===== src/rtl/pipe_stage_buf.sv =====
// ---------------------------------------------------------------------------
// pipe_stage_buf
//
// Two-entry skid buffer that sits between two pipeline stages (EX -> MEM
// style). The MAIN entry drives the outputs; the SKID entry catches one
// extra word when upstream delivers while downstream is stalled, so that
// in_ready never depends combinationally on out_ready.
//
// All state updates happen on the FALLING edge of clk. Reset is
// asynchronous and active-low on the port named "reset".
//
// Ports
//   clk            : clock, state updates on negedge
//   reset          : asynchronous active-low reset
//   db_ena         : debug clock enable, 0 freezes every register
//   flush          : synchronous discard of all buffered entries
//   in_valid/in_ready   : upstream handshake
//   in_alu, in_zero, in_addr_dest, in_wr_data, in_ctrl, in_opcode : payload
//   in_end         : end-of-program marker carried with the input
//   out_valid/out_ready : downstream handshake
//   out_alu, out_zero, out_addr_dest, out_wr_data, out_ctrl, out_opcode :
//                    payload from MAIN (out_ctrl forced to 0 on a bubble)
//   out_end        : sticky end flag, cleared only by reset
//   occupancy      : number of entries held (0..2)
//   stall_cnt      : saturating count of edges where upstream was refused
// ---------------------------------------------------------------------------
module pipe_stage_buf #(
  parameter int DATA_W  = 32,
  parameter int ADDR_W  = 5,
  parameter int CTRL_W  = 5,
  parameter int OP_W    = 6,
  parameter int STALL_W = 16
) (
  input  logic               clk,
  input  logic               reset,
  input  logic               db_ena,
  input  logic               flush,

  input  logic               in_valid,
  output logic               in_ready,
  input  logic [DATA_W-1:0]  in_alu,
  input  logic               in_zero,
  input  logic [ADDR_W-1:0]  in_addr_dest,
  input  logic [DATA_W-1:0]  in_wr_data,
  input  logic [CTRL_W-1:0]  in_ctrl,
  input  logic [OP_W-1:0]    in_opcode,
  input  logic               in_end,

  output logic               out_valid,
  input  logic               out_ready,
  output logic [DATA_W-1:0]  out_alu,
  output logic               out_zero,
  output logic [ADDR_W-1:0]  out_addr_dest,
  output logic [DATA_W-1:0]  out_wr_data,
  output logic [CTRL_W-1:0]  out_ctrl,
  output logic [OP_W-1:0]    out_opcode,

  output logic               out_end,
  output logic [1:0]         occupancy,
  output logic [STALL_W-1:0] stall_cnt
);

  // Payload is kept as one flat vector so MAIN and SKID share the same
  // load/move logic. Field layout, LSB first:
  //   opcode | ctrl | wr_data | addr_dest | zero | alu
  localparam int OFF_CTRL = OP_W;
  localparam int OFF_WD   = OFF_CTRL + CTRL_W;
  localparam int OFF_ADDR = OFF_WD + DATA_W;
  localparam int OFF_ZERO = OFF_ADDR + ADDR_W;
  localparam int OFF_ALU  = OFF_ZERO + 1;
  localparam int PAY_W    = OFF_ALU + DATA_W;

  typedef enum logic [1:0] {
    ST_EMPTY = 2'd0,
    ST_ONE   = 2'd1,
    ST_FULL  = 2'd2
  } state_t;

  state_t             state_q,     state_d;
  logic [PAY_W-1:0]   main_q,      main_d;
  logic [PAY_W-1:0]   skid_q,      skid_d;
  logic               out_valid_q, out_valid_d;
  logic               end_q,       end_d;
  logic [STALL_W-1:0] stall_cnt_q, stall_cnt_d;

  logic [PAY_W-1:0]   in_payload;
  logic               in_fire;
  logic               out_fire;
  logic               stall_sat;

  assign in_payload = {in_alu, in_zero, in_addr_dest, in_wr_data, in_ctrl, in_opcode};

  // in_ready looks only at registered state plus reset and db_ena, so there
  // is no combinational path from out_ready back to upstream.
  assign in_ready  = reset & db_ena & (state_q != ST_FULL);
  assign in_fire   = in_valid & in_ready;
  assign out_fire  = out_valid_q & out_ready & db_ena;
  assign stall_sat = (stall_cnt_q == {STALL_W{1'b1}});

  // Next-state and datapath moves. Flush wins over both handshakes; with
  // db_ena low every register simply holds.
  always_comb begin
    state_d     = state_q;
    main_d      = main_q;
    skid_d      = skid_q;
    end_d       = end_q;
    stall_cnt_d = stall_cnt_q;

    if (db_ena) begin
      if (flush) begin
        state_d = ST_EMPTY;
      end else begin
        case (state_q)
          ST_EMPTY: begin
            if (in_fire) begin
              state_d = ST_ONE;
              main_d  = in_payload;
            end
          end
          ST_ONE: begin
            if (in_fire && out_fire) begin
              main_d = in_payload;
            end else if (in_fire) begin
              state_d = ST_FULL;
              skid_d  = in_payload;
            end else if (out_fire) begin
              state_d = ST_EMPTY;
            end
          end
          ST_FULL: begin
            if (out_fire) begin
              state_d = ST_ONE;
              main_d  = skid_q;
            end
          end
          default: state_d = ST_EMPTY;
        endcase
      end

      // The end marker is recorded by any accepted word, even on a flush
      // edge, and is never cleared except by reset.
      if (in_fire && in_end) begin
        end_d = 1'b1;
      end

      if (in_valid && !in_ready && !stall_sat) begin
        stall_cnt_d = stall_cnt_q + {{(STALL_W-1){1'b0}}, 1'b1};
      end
    end
  end

  // out_valid is registered from the next state so it tracks the state
  // register exactly and never sees in_valid combinationally.
  always_comb begin
    out_valid_d = (state_d != ST_EMPTY);
  end

  // All state registers, falling-edge clocked with async active-low reset.
  always_ff @(negedge clk or negedge reset) begin
    if (!reset) begin
      state_q     <= ST_EMPTY;
      main_q      <= '0;
      skid_q      <= '0;
      out_valid_q <= 1'b0;
      end_q       <= 1'b0;
      stall_cnt_q <= '0;
    end else begin
      state_q     <= state_d;
      main_q      <= main_d;
      skid_q      <= skid_d;
      out_valid_q <= out_valid_d;
      end_q       <= end_d;
      stall_cnt_q <= stall_cnt_d;
    end
  end

  // Occupancy is a direct decode of the state register.
  always_comb begin
    occupancy = 2'd0;
    case (state_q)
      ST_EMPTY: occupancy = 2'd0;
      ST_ONE:   occupancy = 2'd1;
      ST_FULL:  occupancy = 2'd2;
      default:  occupancy = 2'd0;
    endcase
  end

  assign out_valid     = out_valid_q;
  assign out_alu       = main_q[OFF_ALU +: DATA_W];
  assign out_zero      = main_q[OFF_ZERO];
  assign out_addr_dest = main_q[OFF_ADDR +: ADDR_W];
  assign out_wr_data   = main_q[OFF_WD +: DATA_W];
  assign out_opcode    = main_q[0 +: OP_W];
  // A bubble must not trigger a memory or register-file write downstream.
  assign out_ctrl      = out_valid_q ? main_q[OFF_CTRL +: CTRL_W] : {CTRL_W{1'b0}};
  assign out_end       = end_q;
  assign stall_cnt     = stall_cnt_q;

endmodule


===== config.mk =====
export PLATFORM = asap7
export DESIGN_NAME = pipe_stage_buf
export DESIGN_NICKNAME = d
export VERILOG_FILES = /design/src/rtl/pipe_stage_buf.sv
export SDC_FILE = /design/constraint.sdc
export NUM_CORES = 1
export LEC_CHECK = 0
export CAP_MARGIN = 20
export CORE_MARGIN = 2
export CORE_UTILIZATION = 41
export CORNER = WC
export DETAILED_ROUTE_END_ITERATION = 16
export DONT_BUFFER_PORTS = 1
export SLEW_MARGIN = 5
export SYNTH_ARGS = -nofsm -noshare
export SYNTH_HDL_FRONTEND = slang
export SYNTH_SLANG_ARGS = --single-unit
export TNS_END_PERCENT = 20

===== constraint.sdc =====
# times in ps, capacitances in fF
create_clock -name clk -period 1261 [get_ports clk]
set_input_delay 252.2 -clock clk [delete_from_list [all_inputs] [get_ports clk]]
set_output_delay 252.2 -clock clk [all_outputs]
set_load 0.5 [all_outputs]

===== asap7_excerpts/config.mk =====
# From asap7/config.mk (excerpt)
# The design's config.mk overrides what is set with ?=.
export DONT_USE_CELLS          = *x1p*_ASAP7* *xp*_ASAP7*
export DONT_USE_CELLS          += SDF* ICG*
export MIN_ROUTING_LAYER       ?= M2
export MIN_CLK_ROUTING_LAYER   ?= M4
export MAX_ROUTING_LAYER       ?= M7

===== asap7_excerpts/tech.lef =====
# From asap7/lef/asap7_tech_1x_201209.lef (excerpt)
LAYER M1
  TYPE ROUTING ;
  DIRECTION VERTICAL ;
  PITCH 0.036 ;
  WIDTH 0.018 ;
END M1
LAYER M2
  TYPE ROUTING ;
  DIRECTION HORIZONTAL ;
  WIDTH 0.018 ;
  PITCH 0.045 0.036 ;
END M2
LAYER M3
  TYPE ROUTING ;
  DIRECTION VERTICAL ;
  PITCH 0.036 ;
  WIDTH 0.018 ;
END M3
LAYER M4
  TYPE ROUTING ;
  DIRECTION HORIZONTAL ;
  PITCH 0.048 ;
  WIDTH 0.024 ;
END M4
LAYER M5
  TYPE ROUTING ;
  DIRECTION VERTICAL ;
  PITCH 0.048 ;
  WIDTH 0.024 ;
END M5
LAYER M6
  TYPE ROUTING ;
  DIRECTION HORIZONTAL ;
  PITCH 0.064 ;
  WIDTH 0.032 ;
END M6
LAYER M7
  TYPE ROUTING ;
  DIRECTION VERTICAL ;
  PITCH 0.064 ;
  WIDTH 0.032 ;
  TYPE ROUTING ;
  DIRECTION VERTICAL ;
END M7
# From asap7/lef/asap7sc7p5t_28_R_1x_220121a.lef (excerpt)
SITE asap7sc7p5t
  CLASS CORE ;
  SIZE 0.054 BY 0.270 ;
END asap7sc7p5t

===== asap7_excerpts/setRC.tcl =====
# From asap7/setRC.tcl (excerpt)
# Resistance in kohm and capacitance in fF, per um of wire. Final timing uses extracted values instead.
set_layer_rc -layer M2 -resistance 4.62311E-02 -capacitance 1.84542E-01
set_layer_rc -layer M3 -resistance 3.63251E-02 -capacitance 1.53955E-01
set_layer_rc -layer M4 -resistance 2.03083E-02 -capacitance 1.89434E-01
set_layer_rc -layer M5 -resistance 1.93005E-02 -capacitance 1.71593E-01
set_layer_rc -layer M6 -resistance 1.18619E-02 -capacitance 1.76146E-01
set_layer_rc -layer M7 -resistance 1.25311E-02 -capacitance 1.47030E-01
set_wire_rc -signal -resistance 3.23151E-02 -capacitance 1.73323E-01
set_wire_rc -clock -resistance 5.13971E-02 -capacitance 1.44549E-01

===== asap7_excerpts/cells.lib =====
/* Excerpt of the cell library that the flow read, with its values unchanged. Cells: for some kinds
   of gate, the type with the most instances after synthesis of the first run. All files have the
   units and conditions of the first. Everything else is left out. */
/* asap7/lib/NLDM/asap7sc7p5t_INVBUF_RVT_SS_nldm_220122.lib.gz */
library (asap7sc7p5t_INVBUF_RVT_SS_nldm_211120) {
  delay_model : table_lookup;
  capacitive_load_unit (1,ff);
  leakage_power_unit : "1pW";
  time_unit : "1ps";
  voltage_unit : "1V";
  input_threshold_pct_fall : 50;
  input_threshold_pct_rise : 50;
  nom_temperature : 100;
  nom_voltage : 0.63;
  output_threshold_pct_fall : 50;
  output_threshold_pct_rise : 50;
  slew_lower_threshold_pct_fall : 10;
  slew_lower_threshold_pct_rise : 10;
  slew_upper_threshold_pct_fall : 90;
  slew_upper_threshold_pct_rise : 90;
  operating_conditions (PVT_0P63V_100C) {
    process : 1;
    temperature : 100;
    voltage : 0.63;
  }
  cell (BUFx2_ASAP7_75t_R) {
    area : 0.0729;
    leakage_power () {
      value : 1885.9;
    }
    pin (Y) {
      direction : output;
      function : "A";
    }
    pin (A) {
      direction : input;
      capacitance : 0.5065;
    }
  }
  cell (INVx1_ASAP7_75t_R) {
    area : 0.04374;
    leakage_power () {
      value : 707.158;
    }
    pin (Y) {
      direction : output;
      function : "!A";
    }
    pin (A) {
      direction : input;
      capacitance : 0.578766;
    }
  }
}
/* asap7/lib/NLDM/asap7sc7p5t_SEQ_RVT_SS_nldm_220123.lib */
library (asap7sc7p5t_SEQ_RVT_SS_nldm_220123) {
  cell (DFFASRHQNx1_ASAP7_75t_R) {
    area : 0.37908;
    leakage_power () {
      value : 4004.39;
    }
    pin (QN) {
      direction : output;
      function : "IQN";
    }
    pin (CLK) {
      direction : input;
      capacitance : 0.433982;
    }
    pin (D) {
      direction : input;
      capacitance : 0.527811;
    }
    pin (RESETN) {
      direction : input;
      capacitance : 0.704025;
    }
    pin (SETN) {
      direction : input;
      capacitance : 1.02641;
    }
    ff (IQN,IQNN) {
      clear : "!SETN";
      clocked_on : "CLK";
      next_state : "!D";
      preset : "!RESETN";
    }
  }
}

======== Word level (Yosys, flattened, before mapping) ========
Cells that the tools add are included.
word-level totals
  bits in registers ....................... 182
  input bits .............................. 88
  output and inout bits ................... 102
  logic and storage cells ................. 48
operators by class
  $add $sub $neg .......................... 1
  equal/unequal tests ..................... 7
  mux-type cells .......................... 14
  bitwise gates (word level) .............. 7
  reduce and logical (&&, ||, !) cells .... 13
operators with widths
  cell                                                  count
  2-to-1 mux 81 bit                                     3
  one-hot mux 81 bit (3 select lines)                   1
  adder 16 x 1 -> 16 bit (second input constant)        1
  equality test 16 bit (second input constant)          1
  2-to-1 mux 2 bit                                      7
  inequality test 2 bit (second input constant)         4
  one-hot mux 2 bit (3 select lines)                    1
  AND reduction 6 bit                                   1
  bitwise AND 1 bit                                     5
  2-to-1 mux 5 bit                                      1
  AND reduction 5 bit                                   1
  logical AND 1 bit                                     4
  one-hot mux 2 bit (2 select lines)                    1
  AND reduction 2 bit                                   2
  nonzero test 3 bit                                    1
  equality test 2 x 1 -> 1 bit (second input constant)  1
  equality test 2 bit (second input constant)           1
  logical NOT 1 bit                                     2
  logical NOT 2 bit                                     1
  NOT 1 bit                                             2
  nonzero test 2 bit                                    1

======== Longest topological paths before layout ========
Gate-level depths: netlist of the first run.
  word-level depth ........................ 9
  depth in mapped cells ................... 8
  depth with buffers taken out ............ 5

======== Use of the excerpt's cells after synthesis of the first run ========
cells by type
  cell              count  area (um^2)
  DFFASRHQNx1       182    68.993
  INVx1             174    7.611
  BUFx2             148    10.789
  other types (23)  494    51.774
  all cells         998    139.166

==> key figures, run 1 <==
Status
  – Status: finished with violations
  – Failing checks: max-slew violations

Power and ir drop
  – Worst IR Drop VDD: 0.00122 V
  – Leak pwr: 1380 nW
  – Pwr dens: 3790 mW/mm²
  – P_sw: 0.201 mW
  – Logic gate share of total power: 28.2%
  – Sequential share of power: 43.5%
  – Sw Ratio: 33.8%
  – Pwr Total: 0.593 mW
  – Clock share of power: 28.3%
  – Internal Pwr Total: 0.391 mW

Floorplan
  – Die width: 22.4 µm
  – Num rows: 67
  – Die Span Y: 22.4 µm
  – Full die area: 503 µm²
  – Core area: 332 µm²
  – Starting Density: 41.9%
  – I/O pin count: 190

Synthesis
  – Synth top area cells: DFFASRHQNx1, BUFx2, AO22x1
  – Cell area after synthesis: 139 µm²
  – Synthesis Warnings: 1
  – Post-Syn Area per Cell: 0.139 µm²
  – Top cells by instance count after synthesis: DFFASRHQNx1, INVx1, BUFx2
  – Ys flop type: DFFASRHQNx1
  – Synth top area share: 49.6%
  – Share of flip-flops with an asynchronous set or reset: 100%
  – Flops & latches, synth: 182
  – Post-synthesis sequential area ratio: 49.6%
  – Synth area leader: DFFASRHQNx1
  – Most frequent cell after synthesis: DFFASRHQNx1
  – Syn Inst Count: 998
  – Yosys cell types: 26

Drt
  – Routed M2 length: 1170 µm
  – WL/cell: 2.38 µm
  – Drt initial violations: 174
  – Vias: 9848
  – ANT nets after route: 0
  – TritonRoute pass-1 iters: 4
  – Final routed DRC violation total: 0
  – Post-Route WL: 3330 µm
  – DR WL M3: 1400 µm
  – Post-DR vias/cell: 7.02
  – M4 WL post-DR: 499 µm

Layout
  – Post-route cell area: 156 µm²
  – Share of cells above drive strength 1: 19.6%
  – Nets@finish: 1345
  – Non-Filler Instances: 1402
  – # diodes: 0
  – Layout area overhead: 12.4%

CTS
  – CTS Buf Count: 17
  – Post-CTS Hold Buffers: 0
  – CTS Buffer Depth: 2
  – CTS tree: done
  – CTS clock-pin slew for the worst setup and hold paths: 15 ps
  – Clock sink count: 182
  – CTS Root Cell: BUFx4
  – H-tree depth: 4
  – Clock latency on the worst-skew pair: 146 ps

Placement
  – I/O Buffers: 0
  – Dpl cell area: 142 µm²
  – Placed cell count: 1186
  – Final GP Congestion: 0.553
  – Hpwl dp: 2140 µm

Global routing
  – GRT overflow: 0
  – Global-route wire length before repair: 5040 µm
  – Vias in the first global route: 9297
  – Gr usage total: 7.95%
  – Largest net degree at the start of global routing: 187

STA
  – Max-slew violations: 104
  – Final setup fails: 0
  – Final Hold Fails: 0
  – RSZ-0062 raised after global routing: true
  – Max_slew headroom: -54.6%
  – Clock Skews: 11.1 ps
  – Worst-Margin Slew: 495 ps

Worst setup path
  – CP startpoint kind: flip-flop
  – Reg2Reg Depth: 8
  – Req. time, crit path: 1009 ps
  – Worst Setup End Kind: primary output
  – Critical Path AT: 995 ps
  – CP max FO: 7
  – Crit Path Category: flip-flop to primary output

Worst hold path
  – Hold WC Path Type: flip-flop to flip-flop
  – Hold depth: 1

Flow run
  – Max-Cap Viols: 0
-- sequential cells by signal (all words and copies together), names as in the netlist --
register,flops
main_q,81
out_end,1
out_valid,1
skid_q,81
stall_cnt,16
state_q,2
-- metrics by stage --
stage	util, %	setup WS, ps	setup TNS (ps)	hold slack (ps)
CTS	47.0	0.968	0	88.8
global route	47.1	-3.51	-3.51	92.4
detailed placement	42.9	35.1	0	89.2
global placement	42.9	35.7	0	90.1
floorplan	-	5.11	0	82.1
finish	47.1	13.5	0	87.7
-- power groups by stage --
stage	clock network (mW)	logic [mW]	registers, mW
floorplan	0.0250	0.177	0.253
global placement	0.0250	0.166	0.259
detailed placement	0.0250	0.168	0.259
CTS	0.170	0.169	0.258
global route	0.183	0.181	0.261
finish	0.168	0.167	0.258
-- logic make-up (layout without fill, tap and decap cells) --
group	count (synthesis)	in the layout	synth area share, %
XOR/XNOR	12	12	1.38
AND/OR/NAND/NOR	139	139	9.04
flip-flops	182	182	49.6
buffers and inverters	327	416	13.5
other	1	182	0.0314
AO/OA/AOI/OAI	337	337	26.5
-- worst paths after layout --
path,slack (ps),to,from
min in group asynchronous,712,main_q[53],reset
max in group asynchronous,380,skid_q[19],reset
worst min register to register,88,stall_cnt[15],stall_cnt[15]
worst max register to register,676,skid_q[80],state_q[1]
worst max-delay path,14,in_ready,state_q[1]
worst min-delay path,88,stall_cnt[15],stall_cnt[15]
-- cells in the final DEF, fill, tap and decap left out, drive strengths merged, types with 2 or more instances in the layout --
cell / count
AND2: 6
AND3: 4
AO21: 84
AO22: 76
BUF: 50
CKINVDC: 2
DFFASRHQN: 182
INV: 364
NAND2: 94
NOR2: 8
OA21: 89
OA211: 78
OAI21: 7
OR2: 2
OR3: 7
OR4: 9
OR5: 6
TIEHI: 182
XNOR2: 12
-- timing repair --
action	CTS	global route
hold endpoints to repair	0	0
gates resized for setup	1	1
gates cloned	0	0
setup buffers	0	5
setup endpoints to repair	1	1
-- layout make-up --
type | instances | area, µm²
repair buffers | 29 | 2.86
flip-flops and latches | 182 | 69.0
well taps | 134 | 3.91
multi-input cells | 488 | 51.4
clock buffers | 21 | 4.42
inverters | 175 | 7.71
tie cells | 182 | 7.96
fillers | 1807 | 176
clock inverters | 191 | 9.11
-- per-layer routing --
layer / global-route usage [%] / share of wire [%] / vias to the layer above
M4: 5.62 / 15 / 208
M7: 0 / 0 / -
M6: 0 / 0 / 0
M2: 15.9 / 35 / 5311
M5: 4.93 / 8.0 / 0
M1: - / - / 3559
M3: 13.4 / 42 / 770
-- worst max-delay path, cell delays in order, from the launching register on --
cell	delay (ps)
DFFASRHQNx1	128
OA21x2	58
AND2x4	34
Note: power is estimated with default switching activity, not from simulation.
==> run 2, diff against run 1 <==
Settings changed: CELL_PAD_IN_SITES_DETAIL_PLACEMENT set to 0, CELL_PAD_IN_SITES_GLOBAL_PLACEMENT set to 1, CORE_UTILIZATION 41 to 52, PLACE_DENSITY_LB_ADDON set to 0.1.
==> key figures, run 2 (synthesis results as in run 1) <==
Floorplan
  – I/O pin count: 190
  – Starting Density: 53.7%
  – Num rows: 59
  – Die width: 20.4 µm
  – Die Span Y: 20.4 µm
  – Full die area: 414 µm²
  – Core area: 259 µm²

STA
  – Final Hold Fails: 0
  – Worst-Margin Slew: 448 ps
  – Final setup fails: 0
  – RSZ-0062 raised after global routing: false
  – Setup TNS: 0 ps
  – Clock Skews: 12.4 ps
  – Worst setup margin: 21.9 ps
  – Max-slew violations: 104
  – Worst hold slack: 88.7 ps
  – Max_slew headroom: -39.9%

Power and ir drop
  – Pwr Total: 0.597 mW
  – Pwr dens: 3800 mW/mm²
  – Worst IR Drop VDD: 0.00247 V
  – Leak pwr: 1380 nW

Global routing
  – M4 usage: 6.83%
  – M3 Usage GRT: 14.6%
  – Vias in the first global route: 8919
  – Gr usage total: 8.82%
  – M2 Usage GRT: 17.5%
  – Global-route wire length before repair: 4680 µm
  – GRT overflow: 0
  – Largest net degree at the start of global routing: 187
  – Gr busiest metal: M2

Placement
  – Dpl cell area: 142 µm²
  – Placed cell count: 1165
  – Setup WS pre-CTS: 59.4 ps
  – I/O Buffers: 0
  – Final GP Congestion: 0.533
  – Hpwl dp: 1920 µm

Layout
  – Area of the multi-input gates: 51.4 µm²
  – Nets@finish: 1339
  – Layout area overhead: 13.1%
  – Share of cells above drive strength 1: 19.6%
  – Final Util: 60.8%
  – # diodes: 0
  – Non-Filler Instances: 1382
  – Commonest non-fill, non-tap cells in the layout: INVx1, DFFASRHQNx1, TIEHIx1
  – Post-route cell area: 157 µm²
  – Most common cell after layout, fill and taps aside: INVx1
  – Fillers: 1446
  – Register Area: 69.0 µm²

CTS
  – CTS Buffer Depth: 2
  – Post-CTS Hold Buffers: 0
  – CTS tree: done
  – Clock latency on the worst-skew pair: 146 ps
  – CTS clock-pin slew for the worst setup and hold paths: 16 ps
  – CTS Root Cell: BUFx4
  – Clock sink count: 182
  – CTS Buf Count: 17
  – H-tree depth: 4

Worst setup path
  – Critical Path AT: 987 ps
  – CP max FO: 6
  – Cell Chain, Critical Path: INVx2, OA21x2, AND2x2
  – Slowest CP cell: DFFASRHQNx1
  – Worst Setup End Kind: primary output
  – Critical path's largest stage delay: 104 ps
  – CP startpoint kind: flip-flop
  – Crit Path Category: flip-flop to primary output
  – Req. time, crit path: 1009 ps

Drt
  – Post-DR vias/cell: 7.04
  – Post-Route WL: 3110 µm
  – WL/cell: 2.25 µm
  – Vias: 9734
  – Final routed DRC violation total: 0
  – ANT nets after route: 0
  – Drt initial violations: 257
  – TritonRoute pass-1 iters: 4

Status
  – Failing checks: max-slew violations
  – Status: finished with violations

Flow run
  – Max-Cap Viols: 0

Worst hold path
  – Hold WC Path Type: flip-flop to flip-flop
[run 2: cell count changes in the layout (fill, tap and decap cells not counted), sizes merged]
cell	change
BUF	-9
CKINVDC	+8
INV	-3
[run 2: routing by layer]
metal,vias to the layer above,wire length (µm),share of wire [%]
M7,-,0,0
M6,0,0,0
M5,0,262,8.4
M4,219,519,17
M3,798,1300,42
M2,5168,1030,33
M1,3549,-,-
[run 2: final cells by class]
type                    count  area share [%]
well taps                 118            2.19
inverters                 175            4.90
repair buffers             23            1.52
tie cells                 182            5.06
clock inverters           196            7.60
clock buffers              18            2.27
flip-flops and latches    182            43.8
multi-input cells         488            32.6
[run 2: what timing repair did]
| item | CTS | global route |
|---|---|---|
| endpoints found under the setup margin | 1 | 1 |
| gates resized for setup | 1 | 0 |
| setup buffers | 0 | 4 |
| gates cloned | 0 | 0 |
[run 2: path summary, 6_finish.rpt]
path	slack [ps]	startpoint	end	cells past startpoint
max	22	state_q[0]	in_ready	3
min	89	stall_cnt[15]	stall_cnt[15]	1
max reg2reg	680	state_q[0]	skid_q[7]	8
min reg2reg	89	stall_cnt[15]	stall_cnt[15]	1
max in group asynchronous	394	reset	main_q[42]	0
min in group asynchronous	708	reset	stall_cnt[5]	0
[run 2: power breakdown]
part           internal (mW)  switching [mW]
Sequential             0.224          0.0324
Clock                 0.0752          0.0989
Combinational         0.0860          0.0791
Total                  0.385           0.210
[run 2: critical path: cells and delay by family (launching register included)]
kind | cells | cell delay, ps
compound gates | 1 | 43
buf+inv | 1 | 34
simple gates | 1 | 31
flops | 1 | 104
